--- config.mk ---
export PLATFORM = ihp-sg13g2
export DESIGN_NAME = adder_result_accumulator
export DESIGN_NICKNAME = d
export VERILOG_FILES = /design/src/rtl/adder_result_accumulator.sv
export SDC_FILE = /design/constraint.sdc
export NUM_CORES = 1
export LEC_CHECK = 0
export BUFFER_PORTS_ARGS = -buffer_cell sg13g2_buf_2
export CAP_MARGIN = 20
export CORE_AREA = 20 20 83 86
export CTS_BUF_LIST = sg13g2_buf_2 sg13g2_buf_4 sg13g2_buf_8
export CTS_CLUSTER_DIAMETER = 80
export DETAILED_ROUTE_END_ITERATION = 12
export DIE_AREA = 0 0 103 106
export SKIP_CTS_REPAIR_TIMING = 1
export SYNTH_ARGS = -nofsm -noshare
export SYNTH_HDL_FRONTEND = slang
export SYNTH_SLANG_ARGS = --single-unit
export TNS_END_PERCENT = 100
--- constraint.sdc ---
create_clock -name Clk -period 2.84 [get_ports Clk]
set_input_delay 0.568 -clock Clk [delete_from_list [all_inputs] [get_ports Clk]]
set_output_delay 0.568 -clock Clk [all_outputs]
set_load 0.02 [all_outputs]
--- src/rtl/adder_result_accumulator.sv ---
// Accumulates BURST_LEN adder results {Carry_out, Sum} into a registered total and
// presents each burst total on a valid/ready port, with a sticky overflow flag.
module adder_result_accumulator #(
    parameter int WIDTH     = 4,
    parameter int ACC_WIDTH = 8,
    parameter int BURST_LEN = 4
) (
    input  logic                             Clk,
    input  logic                             Rst,
    input  logic [WIDTH-1:0]                 Sum,
    input  logic                             Carry_out,
    input  logic                             In_valid,
    output logic                             In_ready,
    input  logic                             Clear,
    output logic [ACC_WIDTH-1:0]             Acc_out,
    output logic                             Acc_valid,
    input  logic                             Acc_ready,
    output logic                             Overflow,
    output logic [$clog2(BURST_LEN+1)-1:0]   Count
);

    localparam int CNT_W = $clog2(BURST_LEN + 1);
    localparam logic [CNT_W-1:0] LAST_CNT = CNT_W'(BURST_LEN - 1);

    typedef enum logic {ACCUM, HOLD} state_t;

    state_t                 state, state_nxt;
    logic [ACC_WIDTH-1:0]   acc, acc_nxt;
    logic [CNT_W-1:0]       count, count_nxt;
    logic                   ovf, ovf_nxt;
    logic [ACC_WIDTH:0]     sum_wide;

    // One bit wider than the accumulator so the wrap shows up as the top bit.
    function automatic logic [ACC_WIDTH:0] add_wide(input logic [ACC_WIDTH-1:0] a,
                                                    input logic [WIDTH:0]       r);
        return {1'b0, a} + (ACC_WIDTH+1)'(r);
    endfunction

    assign sum_wide = add_wide(acc, {Carry_out, Sum});

    always_ff @(posedge Clk or posedge Rst) begin
        if (Rst) begin
            state <= ACCUM;
            acc   <= '0;
            count <= '0;
            ovf   <= 1'b0;
        end else begin
            state <= state_nxt;
            acc   <= acc_nxt;
            count <= count_nxt;
            ovf   <= ovf_nxt;
        end
    end

    always_comb begin
        state_nxt = state;
        acc_nxt   = acc;
        count_nxt = count;
        ovf_nxt   = ovf;
        if (Clear) begin
            // Abort wins over both a simultaneous accept and a simultaneous transfer.
            state_nxt = ACCUM;
            acc_nxt   = '0;
            count_nxt = '0;
            ovf_nxt   = 1'b0;
        end else begin
            case (state)
                ACCUM: begin
                    if (In_valid) begin
                        acc_nxt   = sum_wide[ACC_WIDTH-1:0];
                        count_nxt = count + CNT_W'(1);
                        if (sum_wide[ACC_WIDTH]) ovf_nxt = 1'b1;
                        if (count == LAST_CNT) state_nxt = HOLD;
                    end
                end
                HOLD: begin
                    if (Acc_ready) begin
                        state_nxt = ACCUM;
                        acc_nxt   = '0;
                        count_nxt = '0;
                        ovf_nxt   = 1'b0;
                    end
                end
                default: state_nxt = ACCUM;
            endcase
        end
    end

    assign In_ready  = (state == ACCUM);
    assign Acc_valid = (state == HOLD);
    assign Acc_out   = acc;
    assign Overflow  = ovf;
    assign Count     = count;

endmodule

# --- Word-level counts from Yosys, hierarchy flattened ---
# Cells that the tools add are included.
op_classes:
  n_reduce_logical: 2
  bitwise_logic: 1
  addsub: 2
  eq_ne: 4
  muxes: 18
op_table:
  columns: ["operator", "n"]
  rows:
  - ["$mux W8", 3]
  - ["$pmux W8 S2", 1]
  - ["$add A8 B5 Y9", 1]
  - ["$mux W3", 3]
  - ["$mux W1", 8]
  - ["$pmux W3 S2", 1]
  - ["$pmux W1 S2", 2]
  - ["$add A3 B1 Y3 const B", 1]
  - ["$eq A3 B2 Y1 const B", 1]
  - ["$ne A3 B1 Y1 const B", 1]
  - ["$ne A3 B2 Y1 const B", 1]
  - ["$ne A3 B3 Y1 const B", 1]
  - ["$reduce_and A3 Y1", 1]
  - ["$reduce_and A2 Y1", 1]
  - ["$not A1 Y1", 1]
word_totals:
  word_cells: 31
  regBits: 13
  out_inout_bits: 14

# --- Longest topological paths before layout ---
logic_depth:
  depth_word: 5
  depth_mapped: 7
  mapped_depth_nobuf: 6

# --- Worst setup path before layout ---
# OpenSTA, ideal clock, no wires.
synth_timing:
  kind: "input-to-reg"
  startpoint: "in Sum[1]"
  endpoint: "reg acc[7] (netlist: Acc_out[7])"
  n_path_buf: 0
  setup_slack_ns: 1.394
  setup_time_ns: 0.122
  arrival_ns: 1.325
  required_time_ns: 2.718
  cell_stages: 6
  cell_sequence: "nor2_1 o21ai_1 nand4_1 nand4_1 nand4_1 mux2_1"
synth_via:
  elab_chain_len: 4
synth_lines:
  columns: ["item", "line_no", "rtl"]
  rows:
  - ["start: declaration", "10", "input logic [WIDTH-1:0] Sum,"]
  - ["$add A8 B5 Y9", "36", "return {1'b0, a} + (ACC_WIDTH+1)'(r);"]
  - ["$mux W8", "69", "if (In_valid) begin"]
  - ["$pmux W8 S2", "67", "case (state)"]
  - ["$mux W8", "60", "if (Clear) begin"]
  - ["end signal: assignment", "49", "acc <= acc_nxt;"]
  - ["end: declaration", "28", "logic [ACC_WIDTH-1:0] acc, acc_nxt;"]
# No other way between the ends. The select of a mux whose other input is x is not followed.
# A chain may end at the register's enable or synchronous reset.

# --- Worst setup path in the final report ---
# Ends and elaborated chain as after synthesis.

==> flow_metrics.tcl <==
set metrics [dict create \
    start_util_pct 39.1 \
    r2r_cells 6 \
    place.gp.congestion 0.493 \
    fp.dieH_um 106 \
    antenna_found_initial 0 \
    finalClockSkew_ns 0.00172 \
    synth_area_um2 1480 \
    ios 24 \
    layout-drive-gt1-share_pct 19.4 \
    min_path_cells 2 \
    cts.path.max_buffers 2 \
    drtIter0Drc 98 \
    drt_wl_total_mm 2.94 \
    core-area_um2 3770 \
    synth_top_cell_by_area "dfrbpq_1" \
    setup_viol 0 \
    die_w_um 103 \
    setup_ws_ns 1.37 \
    insertion_delay_ns 0.17 \
    fin_crit_ns 1.47 \
    fin_nets 145 \
    drc 0 \
    cts_tree "done" \
    cp_max_fo 5 \
    grt_util_metal2_pct 9.75 \
    synth_commonest_cells "o21ai_1 (15), nand2_1 (14), dfrbpq_1 (13), nor2_1 (12), a21oi_1 (9)" \
    nWellTaps 0 \
    clock_sinks 13 \
    relSlewSlack_pct 89.7 \
    status "finished, final reports clean" \
    cp.required_ns 2.91 \
    fin_hold_ws_ns 0.300 \
    crit_start "Sum[1]" \
    finalHoldViolCount 0 \
    period_share_pct 51.6 \
    setup_tns_ns 0 \
    max_clock_freq_mhz 682 \
    drt_pass1_iterations 4 \
    syn_inst 106 \
    leakage_nw 134 \
    dieArea_um2 10900 \
    synthTopCellsByArea "dfrbpq_1 (43%), o21ai_1 (9.2%), nand2_1 (6.9%)" \
    ant_nets 0 \
    ff_latch_area_um2 637 \
    placed_area_um2 1690 \
    clockRootBuffer "buf_2" \
    rr_startpoint "Acc_out[1]" \
    yosysUniqueCellTypes 21 \
    cell_internal_pwr_w 0.000323 \
    multi_input_area_um2 798 \
    fillers 240 \
    swShare_pct 24.0 \
    synth_seq_area_share_pct 43.2 \
    p_clk_share_pct 14.2 \
    gr-usage-metal3_pct 6.12 \
    maxSlewViolCount 0 \
    row_count 16 \
    via_count 814 \
    fin_area_um2 1720 \
    synth-warning-count 1 \
    wl_per_cell_um 21.9 \
    top_usage_layer "Metal2" \
    rsz0062_at_grt "false" \
    worst_pin_slew_ns 0.259 \
    area_delta_synth_final_pct 16.9 \
    power_density_nw_per_um2 247 \
    combPwrFrac_pct 19.6 \
    crit_path_end_kind "flip-flop" \
    avgSynthCellArea_um2 13.9 \
    antenna_cells 0 \
    grt_max_degree 9 \
    max_cap_viol_count 0 \
    min_from "Overflow" \
    ys_ff_latch 13 \
    grt_pass1_wl_mm 4.68 \
    dp_hpwl_mm 2.36 \
    switchingPower_w 0.000102 \
    io_buffer_count 23 \
    peakVddDrop_uv 1030 \
    clk_pin_slew_ns 0.08 \
    overflow 0 \
    grt_use_total_pct 3.83 \
    cp.arrival_ns 1.54 \
    cp-start-kind "input port" \
    hp-class "flip-flop to flip-flop" \
    synthFlopType "dfrbpq_1" \
    synth_top_cell_area_share_pct 43.2 \
    cts_buffers 3 \
    pre_cts_slack_ns 1.21 \
    pwr-share-seq_pct 66.2 \
    synthesis.nets 116 \
    grt_pass1_vias 785 \
    yosysMostFrequentCell "o21ai_1" \
    via_per_inst 6.07 \
    drv_fanout 0 \
    crit_type "input port to flip-flop" \
    htreeDepth 1 \
    grtUsagemetal4_pct 0 \
]
metal layers:
| layer | vias up | part of all wire (%) | routed length, µm |
|---|---|---|---|
| Metal1 | 432 | - | - |
| Metal2 | 364 | 54 | 1590 |
| Metal3 | 16 | 44 | 1300 |
| Metal4 | 2 | 1.5 | 44 |
| Metal5 | - | 0.068 | 2 |
cell type report:
cell class              instances  area share [%]
inverters                       6            1.89
repair buffers                 25            12.9
clock buffers                   3            1.58
multi-input cells              86            46.3
flip-flops and latches         13            36.9
clock inverters                 1           0.316
cell usage in the layout, fill, tap and decap left out, drive strengths merged, types with 4 or more instances in the layout:
cell type / count
buf: 28
o21ai: 15
nand2: 14
dfrbpq: 13
nor2: 12
a21oi: 9
inv: 7
nor2b: 6
nand4: 5
a22oi: 4
xnor2: 4
worst max-delay path, stage by stage:
cell	delay [ns]
buf_2	0.08
nor2_1	0.13
o21ai_1	0.12
nand4_1	0.07
nand4_1	0.25
nand4_1	0.14
mux2_1	0.18
sequential cells by signal (all words and copies together) (netlist names):
signal and flops:
Acc_out 8, Count 3, Overflow 1, Acc_valid 1
stage by stage:
| stage | instances | total power [W] | util [%] |
|---|---|---|---|
| global route | 134 | 0.000446 | 45.7 |
| global placement | 130 | 0.000367 | 44.8 |
| detailed placement | 130 | 0.000370 | 44.8 |
| floorplan | 106 | 0.000338 | - |
| finish | 134 | 0.000425 | 45.7 |
| CTS | 134 | 0.000429 | 45.7 |
power by group through the flow:
stage	combinational (W)	clock, W	sequential (W)
detailed placement	0.0000834	0	0.000287
global route	0.0000936	0.0000690	0.000283
global placement	0.0000820	0	0.000285
floorplan	0.0000449	0	0.000293
finish	0.0000833	0.0000603	0.000282
CTS	0.0000838	0.0000638	0.000281
cell families (layout without fill, tap and decap cells):
logic type | count (synthesis) | after routing | share of synthesized area (%)
and+or+nand+nor | 51 | 51 | 29.4
AOI/OAI and AO/OA | 29 | 29 | 18.6
DFF | 13 | 13 | 43.2
buffers and inverters | 7 | 35 | 2.71
xor gates and xnor gates | 5 | 5 | 4.92
muxes | 1 | 1 | 1.23
worst paths after layout:
kind | to | slack, ns
min in group asynchronous | Acc_out[3] | 0.72
worst min-delay path | Overflow | 0.30
max in group asynchronous | Count[1] | 1.83
worst max register to register | Acc_out[7] | 1.59
worst min register to register | Overflow | 0.30
worst max-delay path | Acc_out[7] | 1.37
(Power assumes the default switching activity.)
